[src/rtl/dac_spi_frame_seq.sv]
`default_nettype none
// ============================================================================
// Module   : dac_spi_frame_seq
// Purpose  : Multi-channel SPI DAC output sequencer. One accepted request
//            latches a word per channel; each enabled channel is shifted
//            MSB first in its own chip-select frame, in ascending channel
//            order. Masked channels take no time.
// Ports    : i_Clock        - system clock (sole clock)
//            i_Reset        - synchronous active-high reset
//            i_Data         - channel n at [n*DATA_WIDTH +: DATA_WIDTH]
//            i_Channel_Mask - bit n = 1 sends channel n
//            i_Send         - request strobe
//            o_Ready        - high while a new request can be accepted
//            o_SPI_CS       - active-low chip select
//            o_SPI_Clock    - SCK, idles high, DAC samples on rising edge
//            o_SPI_Data     - MOSI, changes on SCK falling edges only
//            o_Channel      - index of the frame in progress (held when idle)
//            o_LDAC         - active-low DAC latch strobe
// Options  : DAC_SPI_LDAC_EN - when defined, an LDAC low pulse of
//            LDAC_CYCLES follows the last frame before o_Ready rises.
//            Otherwise o_LDAC is tied high.
// Revision : 1.0 - initial release
// ============================================================================
module dac_spi_frame_seq #(
  parameter int DATA_WIDTH     = 24,
  parameter int CHANNELS       = 2,
  parameter int CLK_DIV        = 1,
  parameter int CS_HIGH_CYCLES = 2,
  parameter int LDAC_CYCLES    = 2,
  localparam int CH_W = (CHANNELS > 1) ? $clog2(CHANNELS) : 1
) (
  input  logic                           i_Clock,
  input  logic                           i_Reset,
  input  logic [CHANNELS*DATA_WIDTH-1:0] i_Data,
  input  logic [CHANNELS-1:0]            i_Channel_Mask,
  input  logic                           i_Send,
  output logic                           o_Ready,
  output logic                           o_SPI_CS,
  output logic                           o_SPI_Clock,
  output logic                           o_SPI_Data,
  output logic [CH_W-1:0]                o_Channel,
  output logic                           o_LDAC
);

  // Shared down-counter for LEAD, SCK half-periods, GAP and LDAC (all <= 16).
  localparam int CNT_W = 5;
  localparam int BIT_W = $clog2(DATA_WIDTH);

  typedef enum logic [2:0] {
    ST_IDLE  = 3'd0,
    ST_LEAD  = 3'd1,
    ST_SHIFT = 3'd2,
    ST_GAP   = 3'd3,
    ST_LDAC  = 3'd4
  } state_t;

  state_t                         state_q, state_d;
  logic [CNT_W-1:0]               cnt_q, cnt_d;
  logic [BIT_W-1:0]               bit_q, bit_d;     // bits left after the current one
  logic                           phase_q, phase_d; // 0 = SCK low half, 1 = high half
  logic [CHANNELS-1:0]            mask_q, mask_d;   // channels still to send
  logic [CHANNELS*DATA_WIDTH-1:0] data_q, data_d;
  logic [DATA_WIDTH-1:0]          shift_q, shift_d;
  logic [CH_W-1:0]                chan_q, chan_d;
  logic                           ready_q, ready_d;
  logic                           cs_q, cs_d;
  logic                           sck_q, sck_d;
  logic                           sdo_q, sdo_d;
  logic                           ldac_q, ldac_d;

  // Lowest pending channel. While idle the search runs on the live inputs so
  // the first frame can be loaded on the accept edge itself.
  logic [CHANNELS-1:0]            pick_mask;
  logic [CHANNELS*DATA_WIDTH-1:0] pick_data;
  logic [CH_W-1:0]                pick_idx;
  logic                           pick_found;
  logic [DATA_WIDTH-1:0]          pick_word;
  logic                           load;

  always_comb begin
    pick_mask  = (state_q == ST_IDLE) ? i_Channel_Mask : mask_q;
    pick_data  = (state_q == ST_IDLE) ? i_Data : data_q;
    pick_idx   = '0;
    pick_found = 1'b0;
    for (int n = CHANNELS - 1; n >= 0; n--) begin
      if (pick_mask[n]) begin
        pick_idx   = CH_W'(n);
        pick_found = 1'b1;
      end
    end
    pick_word = pick_data[int'(pick_idx)*DATA_WIDTH +: DATA_WIDTH];
  end

  always_comb begin
    state_d = state_q;
    cnt_d   = cnt_q;
    bit_d   = bit_q;
    phase_d = phase_q;
    mask_d  = mask_q;
    data_d  = data_q;
    shift_d = shift_q;
    chan_d  = chan_q;
    ready_d = ready_q;
    cs_d    = cs_q;
    sck_d   = sck_q;
    sdo_d   = sdo_q;
    ldac_d  = ldac_q;
    load    = 1'b0;

    case (state_q)
      ST_IDLE: begin
        if (i_Send && ready_q && pick_found) begin
          data_d = i_Data;
          load   = 1'b1;
        end
      end

      ST_LEAD: begin
        if (cnt_q != '0) begin
          cnt_d = cnt_q - CNT_W'(1);
        end else begin
          // First falling edge: the MSB is already on MOSI, keep it.
          state_d = ST_SHIFT;
          phase_d = 1'b0;
          sck_d   = 1'b0;
          cnt_d   = CNT_W'(CLK_DIV - 1);
        end
      end

      ST_SHIFT: begin
        if (cnt_q != '0) begin
          cnt_d = cnt_q - CNT_W'(1);
        end else if (!phase_q) begin
          phase_d = 1'b1;
          sck_d   = 1'b1;
          cnt_d   = CNT_W'(CLK_DIV - 1);
        end else if (bit_q == '0) begin
          // LSB high half done: close the frame with SCK left high.
          state_d = ST_GAP;
          cs_d    = 1'b1;
          sdo_d   = 1'b0;
          cnt_d   = CNT_W'(CS_HIGH_CYCLES - 1);
        end else begin
          phase_d = 1'b0;
          sck_d   = 1'b0;
          cnt_d   = CNT_W'(CLK_DIV - 1);
          bit_d   = bit_q - BIT_W'(1);
          sdo_d   = shift_q[DATA_WIDTH-2];
          shift_d = {shift_q[DATA_WIDTH-2:0], 1'b0};
        end
      end

      ST_GAP: begin
        if (cnt_q != '0) begin
          cnt_d = cnt_q - CNT_W'(1);
        end else if (pick_found) begin
          load = 1'b1;
        end else begin
`ifdef DAC_SPI_LDAC_EN
          state_d = ST_LDAC;
          ldac_d  = 1'b0;
          cnt_d   = CNT_W'(LDAC_CYCLES - 1);
`else
          state_d = ST_IDLE;
          ready_d = 1'b1;
`endif
        end
      end

`ifdef DAC_SPI_LDAC_EN
      ST_LDAC: begin
        if (cnt_q != '0) begin
          cnt_d = cnt_q - CNT_W'(1);
        end else begin
          state_d = ST_IDLE;
          ldac_d  = 1'b1;
          ready_d = 1'b1;
        end
      end
`endif

      default: begin
        state_d = ST_IDLE;
        ready_d = 1'b1;
        cs_d    = 1'b1;
        sck_d   = 1'b1;
        sdo_d   = 1'b0;
        ldac_d  = 1'b1;
      end
    endcase

    // Start a frame for the lowest pending channel (from IDLE or GAP).
    if (load) begin
      state_d           = ST_LEAD;
      cnt_d             = CNT_W'(CLK_DIV - 1);
      bit_d             = BIT_W'(DATA_WIDTH - 1);
      phase_d           = 1'b1;
      mask_d            = pick_mask;
      mask_d[pick_idx]  = 1'b0;
      shift_d           = pick_word;
      sdo_d             = pick_word[DATA_WIDTH-1];
      chan_d            = pick_idx;
      cs_d              = 1'b0;
      sck_d             = 1'b1;
      ready_d           = 1'b0;
    end
  end

  always_ff @(posedge i_Clock) begin
    if (i_Reset) begin
      state_q <= ST_IDLE;
      cnt_q   <= '0;
      bit_q   <= '0;
      phase_q <= 1'b0;
      mask_q  <= '0;
      data_q  <= '0;
      shift_q <= '0;
      chan_q  <= '0;
      ready_q <= 1'b1;
      cs_q    <= 1'b1;
      sck_q   <= 1'b1;
      sdo_q   <= 1'b0;
      ldac_q  <= 1'b1;
    end else begin
      state_q <= state_d;
      cnt_q   <= cnt_d;
      bit_q   <= bit_d;
      phase_q <= phase_d;
      mask_q  <= mask_d;
      data_q  <= data_d;
      shift_q <= shift_d;
      chan_q  <= chan_d;
      ready_q <= ready_d;
      cs_q    <= cs_d;
      sck_q   <= sck_d;
      sdo_q   <= sdo_d;
      ldac_q  <= ldac_d;
    end
  end

  assign o_Ready     = ready_q;
  assign o_SPI_CS    = cs_q;
  assign o_SPI_Clock = sck_q;
  assign o_SPI_Data  = sdo_q;
  assign o_Channel   = chan_q;
`ifdef DAC_SPI_LDAC_EN
  assign o_LDAC      = ldac_q;
`else
  assign o_LDAC      = 1'b1;
`endif

endmodule
`default_nettype wire
[config.mk]
export PLATFORM = asap7
export DESIGN_NAME = dac_spi_frame_seq
export DESIGN_NICKNAME = d
export VERILOG_FILES = /design/src/rtl/dac_spi_frame_seq.sv
export SDC_FILE = /design/constraint.sdc
export NUM_CORES = 1
export LEC_CHECK = 0
export BUFFER_PORTS_ARGS = -buffer_cell BUFx3_ASAP7_75t_R
export CAP_MARGIN = 5
export CORE_MARGIN = 1
export CORE_UTILIZATION = 60
export CORNER = BC
export DETAILED_ROUTE_END_ITERATION = 7
export HOLD_SLACK_MARGIN = 3.0
export PLACE_DENSITY = 0.83
export SLEW_MARGIN = 20
export SYNTH_ARGS = -nofsm -noshare
export SYNTH_HDL_FRONTEND = slang
export SYNTH_SLANG_ARGS = --single-unit
[constraint.sdc]
# times in ps, capacitances in fF
create_clock -name i_Clock -period 240 [get_ports i_Clock]
set_input_delay 12 -clock i_Clock [delete_from_list [all_inputs] [get_ports i_Clock]]
set_output_delay 12 -clock i_Clock [all_outputs]
set_load 1 [all_outputs]
# Word level (Yosys, flattened, before mapping)
# Cells that the tools add are included.
[classes]
eq_ne = 22
n_shift = 1
n_lt_le_gt_ge = 2
n_addsub = 2
n_reduce_logical = 25
bitwise = 6
multipliers = 1
muxes = 59
[op_table]
columns = ["cell", "n"]
rows = [
  ["$mux W23", 5],
  ["$mux W48", 1],
  ["$shiftx A48 B7 Y24", 1],
  ["$mux W5", 8],
  ["$mux W1", 29],
  ["$ne A3 B3 Y1 const B", 7],
  ["$ne A2 B2 Y1 const B", 10],
  ["$mux W3", 6],
  ["$reduce_and A4 Y1", 4],
  ["$pmux W5 S3", 1],
  ["$reduce_and A7 Y1", 2],
  ["$pmux W3 S4", 1],
  ["$pmux W1 S2", 5],
  ["$sub A5 B1 Y5 const B", 2],
  ["$reduce_and A3 Y1", 3],
  ["$eq A3 B2 Y1 const B", 2],
  ["$reduce_bool A3 Y1", 2],
  ["$reduce_or A3 Y1", 2],
  ["$logic_not A5 Y1", 1],
  ["$reduce_bool A5 Y1", 1],
  ["$ne A2 B1 Y1 const B", 2],
  ["$not A1 Y1", 4],
  ["$reduce_and A2 Y1", 2],
  ["$reduce_bool A2 Y1", 2],
  ["12 further kinds", 15],
]
[totals]
ff_bits = 92
out_inout_bits = 6
wordCells = 132
input_bits = 53

# Depth between registers and ports, before layout
# Gate-level depths: netlist of the first run.
[depth]
depth_word = 10
depth_mapped = 8
depth_no_buf = 5

# Least setup slack after synthesis of the first run
# No wires, ideal clock.
[synth_path]
path_type = "flip-flop to flip-flop"
startpoint = "register cnt_q[0]"
endpoint = "register shift_q[14]"
t_arrival_ps = 195.6
required_ps = 224.7
setup_slack_ps = 29.0
synth_period_minus_slack_ps = 211.0
setup_time_ps = 15.3
path_stages_with_launch = 8
cell_sequence = "DFFHQNx1 -> AND5x2 -> AND3x1 -> OA211x2 -> BUFx3 -> AND2x4 -> BUFx3 -> AO221x1"
[synth_between]
elab_chain_len = 5
word_cells_on_any_way = 9
cone_classes = "2 x eq/ne; 3 x mux; 4 x reduce/logical"
[synth_lines]
columns = ["item", "line", "source"]
rows = [
  ["from (decl)", "58", "logic [CNT_W-1:0] cnt_q, cnt_d;"],
  ["from (signal assigned)", "226", "cnt_q <= cnt_d;"],
  ["$reduce_bool A5 Y1 *", "131, 154", ""],
  ["$mux W1", "154", "if (cnt_q != '0) begin"],
  ["$pmux W1 S2", "110", "case (state_q)"],
  ["$ne A2 B2 Y1 (no line) / $reduce_bool A2 Y1 (equally long branches)", "-", ""],
  ["$reduce_and A4 Y1 (no line)", "-", ""],
  ["to (signal assigned)", "231", "shift_q <= shift_d;"],
  ["to (decl)", "63", "logic [DATA_WIDTH-1:0] shift_q, shift_d;"],
]
# Every way passes the cells marked *; elsewhere a longest branch is shown, timed or not.
# A chain may end at the register's enable or synchronous reset.

# Worst setup path in the final report of the first run
[layout_path]
startpoint = "register state_q[1]"
endpoint = "register shift_q[6]"
[layout_between]
elab_chain_len = 9
word_cells_on_any_way = 21
cone_classes = "1 x mul; 4 x eq/ne; 1 x shift; 10 x mux; 5 x reduce/logical"
[layout_lines]
columns = ["item", "line", "source"]
rows = [
  ["from (decl)", "57", "state_t state_q, state_d;"],
  ["from (signal assigned)", "225", "state_q <= state_d;"],
  ["branches (longest 9 deep; another with $mul A1 B2 Y3)", "-", ""],
]
# Several ways; the timed one is not identified.

==> impl_metrics.ini, run 1 <==
[outcome]
status = complete, no violations

[clock_network]
clk_latency_ps = 49
cts_buffer_depth = 2
cts_buffers = 9
cts-root-buf = BUFx4
path_clk_slew_ps = 20
h-tree-depth = 3
clock-sinks = 90
cts_tree = done
cts_resized = 0
post-cts-setup-buffers = 0

[worst_hold_path]
hp-class = primary input to flip-flop

[setup_path]
crit_chain = INVx2, AND4x1, BUFx6f, NAND2x1, BUFx3, AND3x1, AO221x1
setup.worst_path.end = shift_q[6]
r2r-end = shift_q[6]
r2r.worst_path.cells = 7
r2r_setup_slack_ps = 10
endpoint_kind = flip-flop
crit_family = buffers and inverters
cp.required_ps = 288
cpMaxStageDelayCell = DFFHQNx1
path_class = flip-flop to flip-flop
cpPeakStageDelay_ps = 62
critical_path_cell_count = 7
crit_path_start = state_q[1]
cp_num_buf_inv = 3
critPathMaxFanout = 22
worstPathArrival_ps = 278
worstReg2RegStart = state_q[1]
worst_setup_path_start_kind = flip-flop

[power]
p_leak_nw = 57.49
pwr-share-comb_pct = 52.9
power.internal_mw = 1.959
swShare_pct = 35.59
p_sw_mw = 1.083
powerDensity_nw_per_um2 = 34220
pwr-share-seq_pct = 35.7
clock_power_share_pct = 11.4
vdd_drop_max_uv = 17410

[global_route]
grt_remaining_overflow = 0
grt_pass1_vias = 5506
grt_pass1_wl_um = 2522
grt_max_degree = 34
track_usage_pct = 11.46

[layout]
drive_above_1_share_pct = 52.69
nNetsFinal = 754
syn2layout_area_growth_pct = 20.85
antenna_cells = 0

[logic_synthesis]
synthArstFlopShare_pct = 0
synthesis.area_um2 = 73.56
synth.distinct_cells = 34
synth_nets = 606
synth.ff_latch_count = 90
synth_area_per_cell_um2 = 0.1330
seq_area_frac_synth_pct = 35.68
syn_inst = 553
ys_warn_count = 1
synthFlopType = DFFHQNx1

[routing]
drt_iter0_drc = 184
drtAntennaViolNets = 0
wl_um = 1569
drc = 0
wl_m4_um = 163
vias = 5774
m3WireLength_um = 801
dr.pass1.iters = 6
wirelength_m2_um = 557
wl_per_cell_um = 1.996
avgViaCountPerCell = 7.346

[timing]
worstMarginPinSlew_ps = 73.52
setup_violations = 0
max_freq_mhz = 4345
holdWs_ps = 5.152
slew_headroom_pct = 77.02
period_needed_ps = 230.1
fin_crit_sh_pct = 95.89
skew_ps = 3.044
drv_slew = 0
fin_setup_tns_ps = 0
finalHoldViolCount = 0
rsz0062_at_grt = no

[floorplanning]
core_um2 = 119.0
initial_core_util_pct = 61.83
dieWidth_um = 13.07
design.die.area_um2 = 170.9
rows = 40
io_pins = 59
die_h_um = 13.07

[placed_design]
gp_congestion = 0.5384
io_buffers = 57
dp_hpwl_um = 973.5

[flow_run]
drv_cap = 0
[worst reg2reg max path, stage delays in order, from the launching register on]
cell and delay [ps]:
DFFHQNx1 62, INVx2 28, AND4x1 40, BUFx6f 20, NAND2x1 7, BUFx3 25, AND3x1 26, AO221x1 22
[metal layers]
metal	part of all wire, %	global-route usage, %
M7	0	0
M4	10	2.952
M2	36	25.91
M5	2.9	3.221
M3	51	23.68
M6	0	0
[final cells by class]
type,instances,area (um2)
multi-input combinational,395,42.56
fill,526,30.08
sequential,90,26.24
timing repair buffer,186,15.24
tap,80,2.333
clock buffer,15,1.604
inverter,18,0.8019
clock inverter,1,0.07290
tie,1,0.04374
[power by group through the flow]
| stage | Combinational, mW | Clock (mW) | Sequential (mW) |
|---|---|---|---|
| detailed placement | 1.55 | 0 | 1.11 |
| global route | 1.67 | 0.365 | 1.10 |
| global placement | 1.53 | 0 | 1.11 |
| finish | 1.61 | 0.347 | 1.09 |
| CTS | 1.59 | 0.348 | 1.08 |
| floorplan | 1.42 | 0 | 1.09 |
[synthesized netlist by cell type, types with 3 or more instances]
cell       n  area share, %
OR3x1      7           0.83
AND2x2    72            8.6
OA21x2     8            1.1
INVx1     17            1.0
AND3x1    35            4.2
AOI21x1    5           0.79
OA211x2   50            7.9
NOR2x1    26            3.1
XNOR2x2    3           0.65
NAND2x1   80            9.5
BUFx2     30            3.0
AND4x1     8            1.1
AO21x1    33            3.9
BUFx3     16            1.9
DFFHQNx1  90             36
BUFx6f     3           0.59
AO221x1   24            4.8
OA31x2    24            7.1
[flip-flops by register name, indices dropped and copies added (netlist names)]
name	cells
bit_q	5
o_Ready	1
o_SPI_Clock	1
o_SPI_Data	1
data_q	48
state_q	2
mask_q	1
phase_q	1
o_Channel	1
cnt_q	5
shift_q	23
o_SPI_CS	1
[through the flow]
stage,utilization [%],power [mW],instance area [um2],cells,setup slack [ps]
6_report,74.72,3.042,88.89,786,9.859
5_1_grt,74.72,3.131,88.89,786,0.5551
4_1_cts,74.47,3.025,88.60,784,8.489
3_5_place_dp,66.81,2.656,79.49,666,5.825
3_3_place_gp,66.81,2.636,79.49,666,9.903
2_1_floorplan,-,2.507,73.56,553,29.03
[how the worst min path moves through the flow]
stage	endpoint	cells past startpoint	from	slack, ps
floorplan	mask_q[1]	1	i_Channel_Mask[1]	17
global placement	mask_q[1]	2	i_Channel_Mask[1]	32
detailed placement	mask_q[1]	2	i_Channel_Mask[1]	32
CTS	data_q[2]	4	i_Data[2]	4
global route	data_q[9]	4	i_Data[9]	3
finish	data_q[21]	4	i_Data[21]	5
[layout by cell type, fill, tap and decap left out, drive strengths merged, types with 8 or more instances in the layout]
master	count
OA211	50
DFFHQN	90
BUF	201
AND3	35
AND2	74
AO221	25
AO21	33
NAND2	81
NOR2	26
INV	19
OA31	25
AND4	8
OA21	8
[cells by family after synthesis]
logic type	Yosys count	share of synthesized area, %
simple gates	238	29.40
compound gates	153	27.49
flops	90	35.68
buf+inv	68	6.720
xor+xnor	3	0.6541
other cells	1	0.05946
[repair_timing]
item | CTS | global route
hold endpoints to repair | 60 | 1
hold buffers | 102 | 1
endpoints found under the setup margin | 0 | 21
No activity file was read; power rests on OpenSTA's default activity.
==> run 2: changes to the inputs <==
==> constraint.sdc (replaced) <==
# times in ps, capacitances in fF
create_clock -name i_Clock -period 240 [get_ports i_Clock]
set_input_delay 48 -clock i_Clock [delete_from_list [all_inputs] [get_ports i_Clock]]
set_output_delay 48 -clock i_Clock [all_outputs]
set_load 1 [all_outputs]
==> impl_metrics.ini, run 2 (synthesis gave the netlist of run 1 again) <==
[outcome]
status = complete, no violations

[timing]
max_freq_mhz = 4240
fin_crit_sh_pct = 98.28
rsz0062_at_grt = no
drv_slew = 0
finalHoldViolCount = 0
skew_ps = 4.312
worstMarginPinSlew_ps = 86.46
slew_headroom_pct = 72.98
period_needed_ps = 235.9
fin_setup_tns_ps = 0
setup_violations = 0

[clock_network]
post-cts-setup-buffers = 0
cts_resized = 0
cts-root-buf = BUFx4
clk_latency_ps = 50
cts_buffers = 9
clock-sinks = 90
h-tree-depth = 3
cts_buffer_depth = 2
cts_tree = done
path_clk_slew_ps = 21
holdBufCountCts = 0

[setup_path]
r2r.worst_path.cells = 6
cp.required_ps = 281
endpoint_kind = flip-flop
worst_setup_path_start_kind = flip-flop
worstReg2RegStart = state_q[1]
critPathMaxFanout = 40
worstPathArrival_ps = 277
r2r_setup_slack_ps = 4
path_class = flip-flop to flip-flop
r2r-end = data_q[19]

[power]
powerDensity_nw_per_um2 = 36260
vdd_drop_max_uv = 22800
power_mw = 2.938
p_leak_nw = 52.60

[layout]
largest_reg_flops = 48
layout_common_cells = 90 x DFFHQNx1, 82 x BUFx3, 80 x NAND2x1
largestRegisters = data_q: 48 flops, shift_q: 23 flops
instances_no_fill = 683
regMostFlops = data_q
fin_util_pct = 68.10
syn2layout_area_growth_pct = 10.15
antenna_cells = 0
drive_above_1_share_pct = 44.61
mostFrequentLayoutCell = DFFHQNx1
multi_input_area_um2 = 42.56
regArea_um2 = 26.24
fin_area_um2 = 81.02
nNetsFinal = 655
nFillCells = 614

[placed_design]
placed_area_um2 = 79.67
dp_hpwl_um = 970.5
io_buffers = 57
dp.cells = 670
gp_congestion = 0.5348

[routing]
dr.pass1.iters = 4
drc = 0
vias = 5190
wl_um = 1411
wl_per_cell_um = 2.066
drt_iter0_drc = 168
avgViaCountPerCell = 7.599
drtAntennaViolNets = 0

[worst_hold_path]
min_from = i_Channel_Mask[1]
worstHoldEndpoint = mask_q[1]
min_path_cells = 2
hp-class = primary input to flip-flop

[floorplanning]
io_pins = 59
initial_core_util_pct = 61.83
design.die.area_um2 = 170.9
dieWidth_um = 13.07
die_h_um = 13.07
rows = 40
core_um2 = 119.0

[global_route]
track_usage_pct = 10.29
grt_pass1_wl_um = 2271
grt_max_degree = 41
grt_pass1_vias = 4986
grt_remaining_overflow = 0

[flow_run]
drv_cap = 0
-- run 2: cell types whose count changed in the layout (fill, tap and decap cells not counted), sizes merged --
cell,change
BUF,-103
-- run 2: cell type report --
cell class	instances	share of cell area [%]
Clock inverter	1	0.08998
Inverter	18	0.9897
Timing Repair Buffer	87	9.753
Clock buffer	11	1.314
Tap cell	80	2.879
Sequential cell	90	32.39
Tie cell	1	0.05399
Multi-Input combinational cell	395	52.53
-- run 2: report_power, final --
part	switching [mW]	internal [mW]	total, mW	leakage (nW)
logic	0.727	0.842	1.57	37.2
registers	0.144	0.944	1.09	14.5
clock network	0.179	0.103	0.282	0.821
-- run 2: worst max path at each step --
stage | startpoint | end | slack, ps | cells past startpoint
2_1_floorplan | cnt_q[0] | shift_q[14] | 29 | 7
3_3_place_gp | state_q[1] | shift_q[2] | 9 | 5
3_5_place_dp | state_q[1] | shift_q[2] | 5 | 5
4_1_cts | state_q[1] | shift_q[2] | 7 | 5
5_1_grt | state_q[1] | data_q[19] | 2 | 6
6_report | state_q[1] | data_q[19] | 4 | 6
-- run 2: worst max-delay path, stage by stage (launching register included) --
cell      delay, ps
DFFHQNx1         63
AND2x4           30
AND3x1           16
OR4x2            36
BUFx6f           21
NAND2x1          18
OA211x2          22
-- run 2: metrics by stage --
step	setup WS (ps)	hold slack, ps
after floorplan	29.03	39.13
after global placement	9.296	41.09
after detailed placement	5.109	41.63
after CTS	6.698	14.64
after global routing	2.358	13.35
final	4.135	14.08
-- run 2: routing by layer --
layer	up-vias	track usage [%]	wire (um)
M3	337	20.38	682
M7	-	0	0
M1	2040	-	-
M5	0	3.860	50
M4	47	2.690	155
M6	0	0	0
M2	2766	23.36	523
==> run 3: changes to the inputs <==
--- a/config.mk
+++ b/config.mk
@@ -8,11 +8,11 @@
 export BUFFER_PORTS_ARGS = -buffer_cell BUFx3_ASAP7_75t_R
 export CAP_MARGIN = 5
 export CORE_MARGIN = 1
-export CORE_UTILIZATION = 60
+export CORE_UTILIZATION = 64
 export CORNER = BC
 export DETAILED_ROUTE_END_ITERATION = 7
 export HOLD_SLACK_MARGIN = 3.0
-export PLACE_DENSITY = 0.83
+export PLACE_DENSITY = 0.87
 export SLEW_MARGIN = 20
 export SYNTH_ARGS = -nofsm -noshare
 export SYNTH_HDL_FRONTEND = slang
==> constraint.sdc (replaced) <==
# times in ps, capacitances in fF
create_clock -name i_Clock -period 282 [get_ports i_Clock]
set_input_delay 56.4 -clock i_Clock [delete_from_list [all_inputs] [get_ports i_Clock]]
set_output_delay 56.4 -clock i_Clock [all_outputs]
set_load 1 [all_outputs]
==> impl_metrics.ini, run 3 (synthesis gave the netlist of run 1 again) <==
[timing]
period_needed_ps = 278.2
fin_crit_sh_pct = 98.66
setup_violations = 0
holdWs_ps = 24.44
worst_slack_ps = 3.777
fin_setup_tns_ps = 0
max_freq_mhz = 3594
slew_headroom_pct = 52.18
worstMarginPinSlew_ps = 153.0
finalHoldViolCount = 0
rsz0062_at_grt = no
drv_slew = 0
skew_ps = 3.186

[placed_design]
gp_congestion = 0.5342
placed_area_um2 = 77.89
io_buffers = 57
dp_hpwl_um = 926.1
dp_slack_ps = 32.33

[power]
vdd_drop_max_uv = 12210
p_leak_nw = 50.87
powerDensity_nw_per_um2 = 31870

[outcome]
status = complete, no violations

[global_route]
track_usage_pct = 10.58
grt_pass1_wl_um = 2287
grt_pass1_vias = 4951
grt_max_degree = 73
grt_remaining_overflow = 0

[worst_hold_path]
min_from = i_Channel_Mask[1]
worstHoldEndpoint = mask_q[1]
min_path_cells = 2
hp-class = primary input to flip-flop

[routing]
drt_iter0_drc = 161
wl_per_cell_um = 2.061
dr.pass1.iters = 4
vias = 5120
wl_um = 1375
avgViaCountPerCell = 7.676
drtAntennaViolNets = 0
drc = 0

[clock_network]
holdBufCountCts = 0
clock-sinks = 90
path_clk_slew_ps = 21
clk_latency_ps = 48
h-tree-depth = 3
cts_buffer_depth = 2
post-cts-setup-buffers = 0
cts_resized = 0
cts_tree = done
cts-root-buf = BUFx4
cts_buffers = 9

[setup_path]
worstReg2RegStart = state_q[0]
path_class = flip-flop to flip-flop
worstPathArrival_ps = 317
worst_setup_path_start_kind = flip-flop
r2r-end = data_q[41]
endpoint_kind = flip-flop
r2r.worst_path.cells = 6
r2r_setup_slack_ps = 4
critPathMaxFanout = 72
cp.required_ps = 321

[layout]
largestRegisters = data_q: 48 flops, shift_q: 23 flops
mostFrequentLayoutCell = DFFHQNx1
nNetsFinal = 637
regMostFlops = data_q
fin_area_um2 = 79.72
regArea_um2 = 26.24
drive_above_1_share_pct = 43.29
nFillCells = 582
fin_util_pct = 70.81
largest_reg_flops = 48
antenna_cells = 0
multi_input_area_um2 = 42.34
syn2layout_area_growth_pct = 8.385
layout_common_cells = 90 x DFFHQNx1, 80 x NAND2x1, 72 x AND2x2

[flow_run]
drv_cap = 0

[floorplanning]
core_um2 = 112.6
design.die.area_um2 = 161.8
die_h_um = 12.72
dieWidth_um = 12.72
io_pins = 59
rows = 39
initial_core_util_pct = 65.33
## run 3: cell count changes in the layout (fill, tap and decap cells not counted), sizes merged
cell,change
BUF,-15
OA31,-1
INV,+2
## run 3: stage by stage
step                      total power [mW]  cells
after floorplan                      2.134    553
after global placement               2.213    651
after detailed placement             2.234    651
after CTS                            2.532    667
after global routing                 2.619    667
final                                2.541    667
## run 3: worst max-delay path, cell delays in order (launching register included)
cell and delay, ps:
DFFHQNx1 71, AND2x4 31, AND3x1 16, OR4x2 34, BUFx6f 22, NAND2x1 24
OA211x2 23
## run 3: worst max path at each step
stage / to / from / slack, ps
global placement: data_q[44] / state_q[0] / 36
floorplan: shift_q[14] / cnt_q[0] / 71
finish: data_q[41] / state_q[0] / 4
CTS: data_q[20] / state_q[0] / 35
detailed placement: data_q[20] / state_q[0] / 32
global route: data_q[37] / state_q[0] / 4
## run 3: area by class of cell
cell class,instances,share of cell area (%)
multi-input combinational,394,53.11
inverter,18,1.006
tap,78,2.853
sequential,90,32.92
clock buffer,13,2.030
tie,1,0.05486
timing repair buffer,70,7.754
clock inverter,3,0.2743
## run 3: layer usage
metal,track usage [%],up-vias,wire length [um]
M7,0,-,0
M6,0,0,0
M5,3.454,0,50
M4,2.441,51,124
M3,21.38,293,691
M2,24.41,2771,508
M1,-,2005,-
## run 3: power breakdown
group | total [mW] | switching [mW] | internal [mW]
Clock | 0.314 | 0.168 | 0.147
Sequential | 0.935 | 0.132 | 0.803
Combinational | 1.29 | 0.604 | 0.688
Total | 2.54 | 0.904 | 1.64
